===== src/rtl/mips_fetch_pkg.sv =====
// Shared constants and types for the MIPS fetch stage: vectors, redirect
// encodings, fetch-state enumeration and the per-cycle fetch action.
package mips_fetch_pkg;

  localparam logic [31:0] RESET_VEC = 32'h0000_0000;
  localparam logic [31:0] IRQ_VEC   = 32'h0000_0004;
  localparam logic [31:0] EXC_VEC   = 32'h0000_0008;

  typedef enum logic [1:0] {
    REDIR_SEQ = 2'b00,
    REDIR_BR  = 2'b01,
    REDIR_J   = 2'b10,
    REDIR_JR  = 2'b11
  } redirect_sel_e;

  typedef enum logic [1:0] {
    ST_BOOT   = 2'b00,
    ST_KERNEL = 2'b01,
    ST_USER   = 2'b10
  } fetch_state_e;

  // What the fetch stage does on the coming edge, as chosen by fetch_pc_sel.
  typedef enum logic [2:0] {
    ACT_HOLD  = 3'd0,
    ACT_SEQ   = 3'd1,
    ACT_REDIR = 3'd2,
    ACT_IRQ   = 3'd3,
    ACT_EXC   = 3'd4
  } fetch_action_e;

  function automatic logic [31:0] word_align(input logic [31:0] addr);
    return {addr[31:2], 2'b00};
  endfunction

endpackage


===== src/rtl/fetch_pc_sel.sv =====
// Combinational next-PC selection: resolves exception, interrupt, redirect,
// stall and sequential fetch in priority order and reports the chosen action.
module fetch_pc_sel
  import mips_fetch_pkg::*;
(
  input  logic [1:0]    i_state,
  input  logic          i_stall,
  input  logic [1:0]    i_redirect_sel,
  input  logic [31:0]   i_branch_target,
  input  logic [31:0]   i_jump_target,
  input  logic [31:0]   i_jr_target,
  input  logic          i_irq,
  input  logic          i_exception,
  input  logic [31:0]   i_pc,
  input  logic [31:0]   i_pc_plus4,
  input  logic [31:0]   i_if_id_pc_plus4,
  output logic [31:0]   o_next_pc,
  output fetch_action_e o_action,
  output logic [31:0]   o_epc_value
);

  logic [31:0] w_redirect_target;
  logic        w_redirect;
  logic        w_boot;
  logic        w_user;

  assign w_redirect = (i_redirect_sel != REDIR_SEQ);
  assign w_boot     = (i_state == ST_BOOT);
  assign w_user     = (i_state == ST_USER);

  always_comb begin
    w_redirect_target = i_pc_plus4;
    case (i_redirect_sel)
      REDIR_BR: w_redirect_target = word_align(i_branch_target);
      REDIR_J:  w_redirect_target = word_align(i_jump_target);
      REDIR_JR: w_redirect_target = word_align(i_jr_target);
      default:  w_redirect_target = i_pc_plus4;
    endcase
  end

  // BOOT performs exactly one plain fetch from RESET_VEC; every event is
  // ignored there so the reset vector is always the first word fetched.
  always_comb begin
    o_next_pc   = i_pc;
    o_action    = ACT_HOLD;
    o_epc_value = i_pc;
    if (w_boot) begin
      o_next_pc = i_pc_plus4;
      o_action  = ACT_SEQ;
    end else if (i_exception) begin
      o_next_pc   = EXC_VEC;
      o_action    = ACT_EXC;
      o_epc_value = i_if_id_pc_plus4;
    end else if (i_irq && w_user) begin
      o_next_pc   = IRQ_VEC;
      o_action    = ACT_IRQ;
      o_epc_value = w_redirect ? w_redirect_target : i_pc;
    end else if (w_redirect) begin
      o_next_pc = w_redirect_target;
      o_action  = ACT_REDIR;
    end else if (i_stall) begin
      o_next_pc = i_pc;
      o_action  = ACT_HOLD;
    end else begin
      o_next_pc = i_pc_plus4;
      o_action  = ACT_SEQ;
    end
  end

endmodule


===== src/rtl/instruction_fetch.sv =====
// MIPS instruction fetch stage: PC register, BOOT/KERNEL/USER mode FSM,
// IF/ID pipeline register and EPC capture on interrupt/exception entry.
module instruction_fetch
  import mips_fetch_pkg::*;
(
  input  logic        clk,
  input  logic        reset,
  input  logic        Stall,
  input  logic [1:0]  RedirectSel,
  input  logic [31:0] BranchTarget,
  input  logic [31:0] JumpTarget,
  input  logic [31:0] JrTarget,
  input  logic        IRQ,
  input  logic        Exception,
  output logic [31:0] Address,
  input  logic [31:0] Instruction,
  output logic [31:0] IF_ID_Instruction,
  output logic [31:0] IF_ID_PCPlus4,
  output logic        IF_ID_Valid,
  output logic [31:0] EPC,
  output logic        EPCWrite,
  output logic        KernelMode
);

  fetch_state_e  r_state;
  fetch_state_e  w_state_next;
  logic [31:0]   r_pc;
  logic [31:0]   r_if_id_instr;
  logic [31:0]   r_if_id_pc_plus4;
  logic          r_if_id_valid;
  logic [31:0]   r_epc;
  logic          r_epc_write;

  logic [31:0]   w_pc_plus4;
  logic [31:0]   w_next_pc;
  logic [31:0]   w_epc_value;
  fetch_action_e w_action;

  assign w_pc_plus4 = r_pc + 32'd4;

  fetch_pc_sel u_pc_sel (
    .i_state          (r_state),
    .i_stall          (Stall),
    .i_redirect_sel   (RedirectSel),
    .i_branch_target  (BranchTarget),
    .i_jump_target    (JumpTarget),
    .i_jr_target      (JrTarget),
    .i_irq            (IRQ),
    .i_exception      (Exception),
    .i_pc             (r_pc),
    .i_pc_plus4       (w_pc_plus4),
    .i_if_id_pc_plus4 (r_if_id_pc_plus4),
    .o_next_pc        (w_next_pc),
    .o_action         (w_action),
    .o_epc_value      (w_epc_value)
  );

  always_ff @(posedge clk or negedge reset) begin
    if (!reset) begin
      r_state <= ST_BOOT;
    end else begin
      r_state <= w_state_next;
    end
  end

  // Only a jr that actually wins priority drops KERNEL into USER; an
  // exception arriving alongside it keeps the FSM in KERNEL.
  always_comb begin
    w_state_next = r_state;
    case (r_state)
      ST_BOOT: begin
        w_state_next = ST_KERNEL;
      end
      ST_KERNEL: begin
        if (w_action == ACT_REDIR && RedirectSel == REDIR_JR) begin
          w_state_next = ST_USER;
        end
      end
      ST_USER: begin
        if (w_action == ACT_IRQ || w_action == ACT_EXC) begin
          w_state_next = ST_KERNEL;
        end
      end
      default: begin
        w_state_next = ST_BOOT;
      end
    endcase
  end

  always_ff @(posedge clk or negedge reset) begin
    if (!reset) begin
      r_pc <= RESET_VEC;
    end else begin
      r_pc <= w_next_pc;
    end
  end

  // Any control transfer leaves an all-zero bubble in IF/ID for one cycle.
  always_ff @(posedge clk or negedge reset) begin
    if (!reset) begin
      r_if_id_instr    <= 32'd0;
      r_if_id_pc_plus4 <= 32'd0;
      r_if_id_valid    <= 1'b0;
    end else begin
      case (w_action)
        ACT_SEQ: begin
          r_if_id_instr    <= Instruction;
          r_if_id_pc_plus4 <= w_pc_plus4;
          r_if_id_valid    <= 1'b1;
        end
        ACT_REDIR, ACT_IRQ, ACT_EXC: begin
          r_if_id_instr    <= 32'd0;
          r_if_id_pc_plus4 <= 32'd0;
          r_if_id_valid    <= 1'b0;
        end
        default: begin
          r_if_id_instr    <= r_if_id_instr;
          r_if_id_pc_plus4 <= r_if_id_pc_plus4;
          r_if_id_valid    <= r_if_id_valid;
        end
      endcase
    end
  end

  always_ff @(posedge clk or negedge reset) begin
    if (!reset) begin
      r_epc       <= 32'd0;
      r_epc_write <= 1'b0;
    end else if (w_action == ACT_IRQ || w_action == ACT_EXC) begin
      r_epc       <= w_epc_value;
      r_epc_write <= 1'b1;
    end else begin
      r_epc_write <= 1'b0;
    end
  end

  assign Address           = r_pc;
  assign IF_ID_Instruction = r_if_id_instr;
  assign IF_ID_PCPlus4     = r_if_id_pc_plus4;
  assign IF_ID_Valid       = r_if_id_valid;
  assign EPC               = r_epc;
  assign EPCWrite          = r_epc_write;
  assign KernelMode        = (r_state != ST_USER);

endmodule


===== config.mk =====
export PLATFORM = ihp-sg13g2
export DESIGN_NAME = instruction_fetch
export DESIGN_NICKNAME = d
export VERILOG_FILES = /design/src/rtl/mips_fetch_pkg.sv /design/src/rtl/fetch_pc_sel.sv /design/src/rtl/instruction_fetch.sv
export SDC_FILE = /design/constraint.sdc
export NUM_CORES = 1
export LEC_CHECK = 0
export BUFFER_PORTS_ARGS = -buffer_cell sg13g2_buf_2
export CAP_MARGIN = 40
export CORE_MARGIN = 20
export CORE_UTILIZATION = 56
export CTS_BUF_LIST = sg13g2_buf_16
export DETAILED_ROUTE_END_ITERATION = 8
export GPL_TIMING_DRIVEN = 0
export PLACE_DENSITY = 0.87
export SKIP_CTS_REPAIR_TIMING = 1
export SLEW_MARGIN = 25
export SYNTH_ARGS = -nofsm -noshare
export SYNTH_HDL_FRONTEND = slang
export SYNTH_SLANG_ARGS = --single-unit

===== constraint.sdc =====
create_clock -name clk -period 2.2 [get_ports clk]
set_input_delay 0.44 -clock clk [delete_from_list [all_inputs] [get_ports clk]]
set_output_delay 0.44 -clock clk [all_outputs]
set_load 0.01 [all_outputs]

# Word level (Yosys, flattened, before mapping)
# Cells that the tools add are included.
word_totals:
  reg_bits: 132
  inputBits: 135
  out_inout_bits: 131
op_classes:
  addsub: 1
  eq_ne: 13
  mux: 22
  reduce_logical: 8
ops:
  columns: ["operator", "n"]
  rows:
  - ["32-bit two-way mux", 9]
  - ["32-bit one-hot mux with 2 select lines", 2]
  - ["32-bit one-hot mux with 3 select lines", 1]
  - ["32-bit by 3-bit adder with 32-bit output (second input constant)", 1]
  - ["3-bit two-way mux", 4]
  - ["2-bit == test (second input constant)", 3]
  - ["3-bit by 2-bit == test with 1-bit output (second input constant)", 2]
  - ["2-bit inequality test (second input constant)", 3]
  - ["2-bit one-hot mux with 3 select lines", 1]
  - ["5-bit by 1-bit inequality test with 1-bit output (second input constant)", 1]
  - ["2-bit by 1-bit == test with 1-bit output (second input constant)", 2]
  - ["2-bit two-way mux", 2]
  - ["2-bit nonzero test", 2]
  - ["3-bit by 1-bit == test with 1-bit output (second input constant)", 1]
  - ["3-bit == test (second input constant)", 1]
  - ["3-bit OR reduction", 1]
  - ["1-bit logical AND", 2]
  - ["2-bit logical NOT", 1]
  - ["1-bit two-way mux", 2]
  - ["1-bit one-hot mux with 2 select lines", 1]
  - ["2-bit AND reduction", 1]
  - ["1-bit logical OR", 1]

# Longest topological paths before layout
# Gate-level depths: netlist of the first run.
logic_depth:
  ltp_word: 9
  mapped_depth: 11

# Hierarchy
# From an unflattened synthesis of the first run, not the netlist that was laid out.
unflattened:
  hier_cells: 886
  area_unflattened_um2: 14260.1
by_module_without_submodules:
  columns: ["mod", "instances", "cells_per_inst", "area_each_um2"]
  rows:
  - ["instruction_fetch", 1, 541, 10696.0]
  - ["fetch_pc_sel", 1, 345, 3564.2]

# Least setup slack after synthesis of the first run
# OpenSTA, ideal clock, no wires.
synth_path:
  path_kind: "input -> register"
  from: "in Exception"
  to: "reg r_pc[24], in the netlist Address[24]"
  setup_time_ns: 0.128
  t_arrival_ns: 1.311
  required_ns: 2.072
  slack_ns: 0.761
  stages: 9
  cell_sequence: "buf_4 nor3_1 a21o_1 buf_1 o21ai_1 buf_2 buf_2 buf_4 o21ai_1"
synth_via:
  elab_chain_len: 2
  elab_cells_between_ends: 3
synth_rtl:
  columns: ["element", "line_no", "text"]
  rows:
  - ["start: declaration", "instruction_fetch.sv:14", "input logic Exception,"]
  - ["32-bit two-way mux", "fetch_pc_sel.sv:50", "end else if (i_exception) begin"]
  - ["32-bit two-way mux", "fetch_pc_sel.sv:47", "if (w_boot) begin"]
  - ["end signal: assignment", "instruction_fetch.sv:94", "r_pc <= w_next_pc;"]
  - ["end: declaration", "instruction_fetch.sv:27", "logic [31:0] r_pc;"]
# Several ways; a longest one is shown, not always the timed one.
# A chain may end at the register's enable or synchronous reset.

# Worst setup path after layout of the first run
layout_path:
  from: "reg r_state[0]"
  to: "reg r_epc[20], in the netlist EPC[20]"
layout_via:
  elab_chain_len: 7
  elab_cells_between_ends: 12
layout_rtl:
  columns: ["element", "line_no", "text"]
  rows:
  - ["start: declaration", "instruction_fetch.sv:25", "fetch_state_e r_state;"]
  - ["start signal: assignment", "instruction_fetch.sv:62", "r_state <= w_state_next;"]
  - ["2-bit == test", "fetch_pc_sel.sv:29", "assign w_user = (i_state == ST_USER);"]
  - ["1-bit logical AND", "fetch_pc_sel.sv:54", "end else if (i_irq && w_user) begin"]
  - ["3-bit two-way mux", "fetch_pc_sel.sv:54", null]
  - ["3-bit two-way mux", "fetch_pc_sel.sv:50", null]
  - ["3-bit two-way mux", "fetch_pc_sel.sv:47", null]
  - ["3-bit by 2-bit == test with 1-bit output / 3-bit == test (equally long branches)", "instruction_fetch.sv:129", "end else if (w_action == ACT_IRQ || w_action == ACT_EXC) begin"]
  - ["1-bit logical OR", "instruction_fetch.sv:129", null]
  - ["end signal: assignment", "instruction_fetch.sv:130", "r_epc <= w_epc_value;"]
  - ["end: declaration", "instruction_fetch.sv:31", "logic [31:0] r_epc;"]
# Several ways; a longest one is shown, not always the timed one.

==> qor.yml, run 1 <==
placement:
  dp_hpwl_um: 32650
  dpl_cell_area_mm2: 0.01595
  gp_congestion: 0.5797
  portBuffers: 250
  dp.cells: 1178
grt:
  grt_use_metal2_pct: 40.38
  grt_start_max_net_pins: 17
  grt-busiest-layer: "Metal2"
  antenna_found_initial: 0
  gr-total-overflow: 0
  grt_use_metal4_pct: 2.769
  grt_pass1_vias: 8290
  track_usage_pct: 16.39
  use_metal3_pct: 24.52
  grt_pass1_wl_um: 66860
detailed_routing:
  wirelength_um: 46550
  num_vias: 8725
  drt-wirelength-per-cell_um: 37.88
  drc: 0
  drtPass1Iterations: 5
  drt_iter0_markers: 990
  antenna_left: 0
  viasPerCell: 7.099
worst_setup_path:
  r2r_end: "EPC[20]"
  r2r_start: "r_state[0]"
  cp.arrival_ps: 2240
  endpoint: "EPC[20]"
  rr_worst_depth: 14
  worst-setup-path-type: "reg2reg"
  endpoint_kind: "flop"
  reg2reg_slack_ps: 120
  start_kind: "flop"
  startpoint: "r_state[0]"
  worstPathRequired_ps: 2360
  cp_max_fo: 8
timing:
  rsz0062_at_grt: "no"
  worstMarginPinSlew_ps: 427.6
  drv_slew: 0
  finalSetupTns_ps: 0
  setup_violations: 0
  slew-limit-headroom_pct: 82.95
  hold_ws_ps: 283.6
  final.setup_skew_ps: 13.55
  post-route-period-util_pct: 94.67
  hold_violations: 0
  drv_fanout: 1
  min_period_ps: 2083
  fmax_ghz: 0.4801
yosys:
  ys_types: 37
  synthCells: 846
  yosys-top-cells-area: "dfrbpq_1, o21ai_1, mux2_1"
  yosysTopAreaCell: "dfrbpq_1"
  synth_seq_cells: 126
  avgSynthCellArea_um2: 15.47
  yosysSeqAreaShare_pct: 47.16
  yosysTopAreaCellShare_pct: 47.16
  netlist_area_mm2: 0.01309
  synth.yosys.warnings: 1
finish:
  stdcell_count: 1229
  nets: 1364
  final_area_mm2: 0.01819
  area_growth_pct: 38.94
  drive_gt1_share_pct: 28.89
  fill_cells: 778
  num_antenna_cells: 0
  layout_commonest_cell: "buf_2"
  final_cell_mix: "buf_2, dfrbpq_1, buf_1"
floorplanning:
  die_y_um: 192.9
  io_pins: 266
  core-area_mm2: 0.02250
  initial_core_util_pct: 58.17
  chipWidth_um: 192.9
  rows: 39
  die_area_mm2: 0.03720
  n_tap_cell: 0
clock_network:
  cts_tree: "done"
  clkSinkCount: 126
  root_buffer: "buf_16"
  clock_latency_ps: 290
  clkTransAtPathRegs_ps: 20
  numCtsBuffers: 49
  clock_path_buffers: 3
  cts_htree_levels: 5
hold_path:
  hp-class: "reg2reg"
status:
  outcome: "finished, violations left"
  violations: "max-fanout violations"
job:
  drv_cap: 0
pwr:
  power-per-cell-area_mw_per_mm2: 493.7
  ir_drop_mv: 8.723
  leakage_nw: 455.6
-- stage by stage --
| step | util, % | power (mW) | setup WS, ps |
|---|---|---|---|
| after floorplan | - | 4.022 | 760.7 |
| after global placement | 68.41 | 4.491 | -36.36 |
| after detailed placement | 70.89 | 4.564 | 11.91 |
| after CTS | 80.82 | 8.923 | 208.0 |
| after global routing | 80.82 | 9.164 | 37.25 |
| final | 80.82 | 8.978 | 117.2 |
-- cell families after synthesis --
logic type                synth area share (%)
AOI/OAI and AO/OA                        19.45
and+or+nand+nor                          16.16
buffers and inverters                    10.18
DFF                                      47.16
muxes                                    4.880
xor gates and xnor gates                 2.107
other                                  0.05545
-- power breakdown --
| part | switching (mW) | internal [mW] |
|---|---|---|
| sequential | 0.117 | 3.42 |
| combinational | 0.660 | 0.430 |
| clock | 1.13 | 3.22 |
| total | 1.91 | 7.07 |
-- cell type report --
cell class	count	area, µm²	area share (%)
Clock buffer	49	2223	12.22
Timing Repair Buffer	327	2827	15.54
Multi-Input combinational cell	544	5577	30.67
Buffer	94	890.9	4.899
Tie cell	6	43.55	0.2394
Sequential cell	126	6173	33.94
Clock inverter	2	10.89	0.05986
Inverter	81	440.9	2.424
-- critical path: stages (launching register included) --
cell      delay (ps)
dfrbpq_1         160
buf_2             70
buf_1            130
nand2b_1         140
nor2_1           190
o21ai_1           90
buf_2            110
inv_1             50
buf_4            110
buf_1            240
buf_8            150
buf_1            190
o21ai_1          100
a221oi_1         140
a21oi_1           70
-- Yosys cell counts --
cell type / count
dfrbpq_1: 126
o21ai_1: 118
inv_1: 81
nand2_1: 73
a21oi_1: 60
nor2_1: 48
buf_1: 45
nand3_1: 41
buf_2: 37
a22oi_1: 35
mux2_1: 31
a221oi_1: 30
nand4_1: 18
nor3_1: 15
nand2b_1: 10
xnor2_1: 10
xor2_1: 9
a21o_1: 8
or3_1: 7
buf_4: 6
buf_8: 6
and2_1: 5
and4_1: 4
or4_1: 4
nor2b_1: 3
or2_1: 3
mux4_1: 2
nor4_2: 2
a21oi_2: 1
and3_1: 1
nand3b_1: 1
nor2_2: 1
nor3_2: 1
nor4_1: 1
or3_2: 1
or4_2: 1
tielo: 1
-- routing by layer --
metal   wire length, µm  part of all wire (%)
Metal3            19530                    42
Metal2            20440                    44
Metal5              465                   1.0
Metal4             6116                    13
-- worst min-delay path by stage --
stage | cells past startpoint | from | slack [ps] | endpoint
5_1_grt | 2 | Exception | 300 | r_state[1]
4_1_cts | 2 | EPC[14] | 290 | EPC[14]
3_3_place_gp | 2 | EPC[17] | 280 | EPC[17]
3_5_place_dp | 2 | EPC[18] | 280 | EPC[18]
2_1_floorplan | 2 | EPC[11] | 290 | EPC[11]
6_report | 2 | EPC[14] | 280 | EPC[14]
-- registers in the layout (all words and copies together) (netlist names) --
register,cells
Address,30
EPC,30
EPCWrite,1
IF_ID_Instruction,32
IF_ID_PCPlus4,30
IF_ID_Valid,1
r_state,2
(Power assumes the default switching activity.)
==> run 2, diff against run 1 <==
RECOVER_POWER = 100   (was unset)
==> qor.yml, run 2 (same netlist as run 1, synthesis figures left out) <==
detailed_routing:
  drtPass1Iterations: 5
  drc: 0
  drt-wirelength-per-cell_um: 37.58
  wirelength_um: 46180
  num_vias: 8627
  antenna_left: 0
  viasPerCell: 7.020
  drt_iter0_markers: 1062
clock_network:
  clock_path_buffers: 3
  cts_tree: "done"
  clkTransAtPathRegs_ps: 20
  clkSinkCount: 126
  cts_htree_levels: 5
  numCtsBuffers: 49
  clock_latency_ps: 290
  root_buffer: "buf_16"
worst_setup_path:
  path_buf_inv: 8
  critPathSlowestCell: "buf_1"
  worst-setup-path-type: "reg2reg"
  rr_worst_depth: 14
  worst-path-stages: 14
  cpPeakStageDelay_ps: 240
  start_kind: "flop"
  cp.arrival_ps: 2260
  crit_chain: "buf_2 -> buf_1 -> nand2b_1 -> nor2_1 -> o21ai_1 -> buf_1 -> inv_1 -> buf_4 -> buf_1 -> buf_8 -> buf_1 -> o21ai_1 -> a221oi_1 -> a21oi_1"
  worstPathRequired_ps: 2360
  cp_top_family: "buffers and inverters"
  cp_max_fo: 8
  cp_common_cell: "buf_1"
  reg2reg_slack_ps: 100
  endpoint_kind: "flop"
job:
  drv_cap: 0
placement:
  gp_congestion: 0.5797
  place_ws_ps: 11.91
  dp.cells: 1178
  portBuffers: 250
  dp_hpwl_um: 32650
finish:
  fill_cells: 884
  drive_gt1_share_pct: 16.92
  final_cell_mix: "buf_1, buf_2, dfrbpq_1"
  largest_reg_flops: 32
  layout_commonest_cell: "buf_1"
  area_growth_pct: 36.89
  nets: 1364
  stdcell_count: 1229
  num_antenna_cells: 0
floorplanning:
  die_area_mm2: 0.03720
  initial_core_util_pct: 58.17
  chipWidth_um: 192.9
  core-area_mm2: 0.02250
  io_pins: 266
  n_tap_cell: 0
  rows: 39
  die_y_um: 192.9
grt:
  grt_start_max_net_pins: 17
  grt_pass1_vias: 8290
  grt_pass1_wl_um: 66860
  track_usage_pct: 16.39
  antenna_found_initial: 0
  gr-total-overflow: 0
timing:
  hold_violations: 0
  rsz0062_at_grt: "no"
  setup_slack_ps: 98.58
  slew-limit-headroom_pct: 82.83
  final.setup_skew_ps: 10.75
  worstMarginPinSlew_ps: 430.6
  setup_violations: 0
  post-route-period-util_pct: 95.52
  min_period_ps: 2101
  drv_slew: 0
  fmax_ghz: 0.4759
  drv_fanout: 1
pwr:
  p_sw_share_pct: 21.19
  p_seq_share_pct: 39.6
  leakage_nw: 448.1
  p_comb_share_pct: 11.6
  p_clk_share_pct: 48.7
  power.internal_mw: 7.016
  power-per-cell-area_mw_per_mm2: 496.9
  ir_drop_mv: 13.11
  p_sw_mw: 1.887
status:
  outcome: "finished, violations left"
  violations: "max-fanout violations"
hold_path:
  hp-class: "reg2reg"
  holdPathStages: 2
run 2: cell count changes in the layout (fill, tap and decap cells not counted):
cell,previous run,this run
buf_1,122,268
buf_2,287,141
nor2_1,48,49
nor2_2,1,0
run 2: cell type report:
class	instances	area, µm²	share of cell area, %
timing repair buffer	327	2598	14.50
buffer	94	854.6	4.770
tie	6	43.55	0.2430
multi-input combinational	544	5574	31.11
inverter	81	440.9	2.461
clock inverter	2	10.89	0.06076
sequential	126	6173	34.45
clock buffer	49	2223	12.41
run 2: path summary, 6_finish.rpt:
check / startpoint / to
min in group asynchronous: reset / IF_ID_Instruction[10]
max: r_state[0] / EPC[20]
min reg2reg: EPC[14] / EPC[14]
max in group asynchronous: reset / EPCWrite
min: EPC[14] / EPC[14]
max reg2reg: r_state[0] / EPC[20]
run 2: layer usage:
metal / track usage [%] / vias up / routed length [µm]
Metal3: 24.52 / 772 / 19560
Metal2: 40.38 / 4007 / 20670
Metal5: 0 / - / 373
Metal4: 2.769 / 45 / 5574
Metal1: - / 3803 / -
run 2: per-stage QoR:
stage	total power [mW]	util, %	instance area [µm²]	hold slack [ps]	TNS (ps)
after floorplan	4.022	-	13130	291.4	0
after global placement	4.491	68.41	15390	275.4	-1555
after detailed placement	4.564	70.89	15950	277.7	0
after CTS	8.923	80.82	18190	286.6	0
after global routing	9.107	79.62	17920	297.4	0
final	8.903	79.62	17920	281.8	0
run 2: power by group through the flow:
stage / Sequential (mW) / Clock (mW) / Combinational (mW)
floorplan: 3.57 / 0 / 0.454
global placement: 3.54 / 0 / 0.956
detailed placement: 3.54 / 0 / 1.03
CTS: 3.53 / 4.33 / 1.07
global route: 3.54 / 4.45 / 1.11
finish: 3.53 / 4.34 / 1.04
run 2: tightest hold or removal path, cell delays in order (launching register included):
cell,delay [ps]
dfrbpq_1,170
inv_1,30
a21oi_1,50
==> run 3, diff against run 2 <==
--- a/config.mk
+++ b/config.mk
@@ -6,12 +6,12 @@
 export NUM_CORES = 1
 export LEC_CHECK = 0
-export BUFFER_PORTS_ARGS = -buffer_cell sg13g2_buf_2
 export CAP_MARGIN = 40
 export CORE_MARGIN = 20
-export CORE_UTILIZATION = 56
+export CORE_UTILIZATION = 60
 export CTS_BUF_LIST = sg13g2_buf_16
 export DETAILED_ROUTE_END_ITERATION = 8
+export DONT_BUFFER_PORTS = 1
 export GPL_TIMING_DRIVEN = 0
-export PLACE_DENSITY = 0.87
+export PLACE_DENSITY = 0.78
 export RECOVER_POWER = 100
 export SKIP_CTS_REPAIR_TIMING = 1
==> constraint.sdc (replaced) <==
create_clock -name clk -period 2.2 [get_ports clk]
set_input_delay 0.44 -clock clk [delete_from_list [all_inputs] [get_ports clk]]
set_output_delay 0.44 -clock clk [all_outputs]
set_load 0.05 [all_outputs]
==> qor.yml, run 3 (same netlist as run 1, synthesis figures left out) <==
finish:
  final_cell_mix: "dfrbpq_1, buf_1, o21ai_1"
  layout_commonest_cell: "dfrbpq_1"
  stdcell_count: 958
  drive_gt1_share_pct: 8.768
  area_growth_pct: 20.06
  nets: 1093
  num_antenna_cells: 0
  largest_reg_flops: 32
timing:
  worstMarginPinSlew_ps: 460.2
  rsz0062_at_grt: "no"
  post-route-period-util_pct: 96.70
  final.setup_skew_ps: 16.24
  fmax_ghz: 0.4700
  setup_violations: 0
  drv_fanout: 1
  slew-limit-headroom_pct: 81.65
  drv_slew: 0
  min_period_ps: 2127
  setup_slack_ps: 72.56
  hold_violations: 0
  finalSetupTns_ps: 0
  hold_ws_ps: 249.3
detailed_routing:
  wl_metal3_um: 17190
  drt-metal2-wl_um: 18540
  num_vias: 7067
  drtPass1Iterations: 5
  drt_iter0_markers: 670
  viasPerCell: 7.377
  wirelength_um: 38880
  drt-wirelength-per-cell_um: 40.59
  wl_metal4_um: 2856
  antenna_left: 0
  drc: 0
worst_setup_path:
  start_kind: "flop"
  endpoint_kind: "flop"
  cp.arrival_ps: 2290
  path_buf_inv: 6
  cp_max_fo: 8
  cpPeakStageDelay_ps: 350
  critPathSlowestCell: "dfrbpq_1"
  worst-setup-path-type: "reg2reg"
  worstPathRequired_ps: 2360
  cp_common_cell: "buf_1"
  crit_chain: "buf_2 -> nand4_1 -> buf_4 -> buf_1 -> nor2_1 -> buf_8 -> buf_1 -> nand4_1 -> buf_1 -> or3_2 -> nand3_1"
  cp_top_family: "buffers and inverters"
clock_network:
  clock_path_buffers: 3
  cts_htree_levels: 5
  clkTransAtPathRegs_ps: 20
  clkSinkCount: 126
  cts_tree: "done"
  root_buffer: "buf_16"
  clock_latency_ps: 290
  numCtsBuffers: 49
floorplanning:
  core-area_mm2: 0.02117
  die_area_mm2: 0.03523
  initial_core_util_pct: 61.84
  chipWidth_um: 187.7
  io_pins: 266
  rows: 38
  n_tap_cell: 0
  die_y_um: 187.7
placement:
  portBuffers: 0
  place_ws_ps: -77.36
  dp.cells: 905
  gp_congestion: 0.6237
  dp_hpwl_um: 29880
pwr:
  p_total_mw: 8.934
  leakage_nw: 471.3
  power-per-cell-area_mw_per_mm2: 568.5
  ir_drop_mv: 6.291
grt:
  antenna_found_initial: 0
  grt_start_max_net_pins: 127
  grt_pass1_wl_um: 55820
  gr-total-overflow: 0
  track_usage_pct: 14.30
  grt_pass1_vias: 6921
job:
  drv_cap: 0
status:
  violations: "max-fanout violations"
  outcome: "finished, violations left"
hold_path:
  hp-class: "in2reg"
run 3: cell count changes in the layout (fill, tap and decap cells not counted), moves of 2 or more:
cell | before | now
buf_1 | 268 | 124
buf_2 | 141 | 16
buf_4 | 6 | 4
nor2_1 | 49 | 47
nor2_2 | 0 | 2
run 3: path summary, 6_finish.rpt:
path / start / to / slack (ps) / cells past startpoint
max: Address[4] / Address[25] / 70 / 11
max in group asynchronous: reset / EPC[27] / 1820 / 0
max reg2reg: Address[4] / Address[25] / 70 / 11
min in group asynchronous: reset / IF_ID_Instruction[24] / 270 / 0
min: Instruction[4] / IF_ID_Instruction[4] / 250 / 2
min reg2reg: r_state[1] / r_state[0] / 410 / 2
run 3: layout make-up:
| class | count | area [µm²] |
|---|---|---|
| sequential | 126 | 6173 |
| clock inverter | 2 | 10.89 |
| inverter | 81 | 440.9 |
| tie | 6 | 43.55 |
| clock buffer | 49 | 2223 |
| fill | 903 | 5452 |
| timing repair buffer | 56 | 406.4 |
| multi-input combinational | 544 | 5579 |
| buffer | 94 | 838.3 |
run 3: power breakdown:
| part | internal, mW | switching, mW |
|---|---|---|
| registers | 3.42 | 0.560 |
| clock network | 3.22 | 1.06 |
| logic | 0.244 | 0.432 |
run 3: routing by layer:
layer | part of all wire, % | track usage [%]
Metal5 | 0.77 | 0.1473
Metal4 | 7.3 | 1.639
Metal3 | 44 | 22.54
Metal2 | 48 | 34.40
run 3: through the flow:
step / cell area, µm² / util [%]
floorplan: 13130 / -
global placement: 13130 / 62.01
detailed placement: 13520 / 63.86
CTS: 15750 / 74.41
global route: 15710 / 74.24
finish: 15710 / 74.24
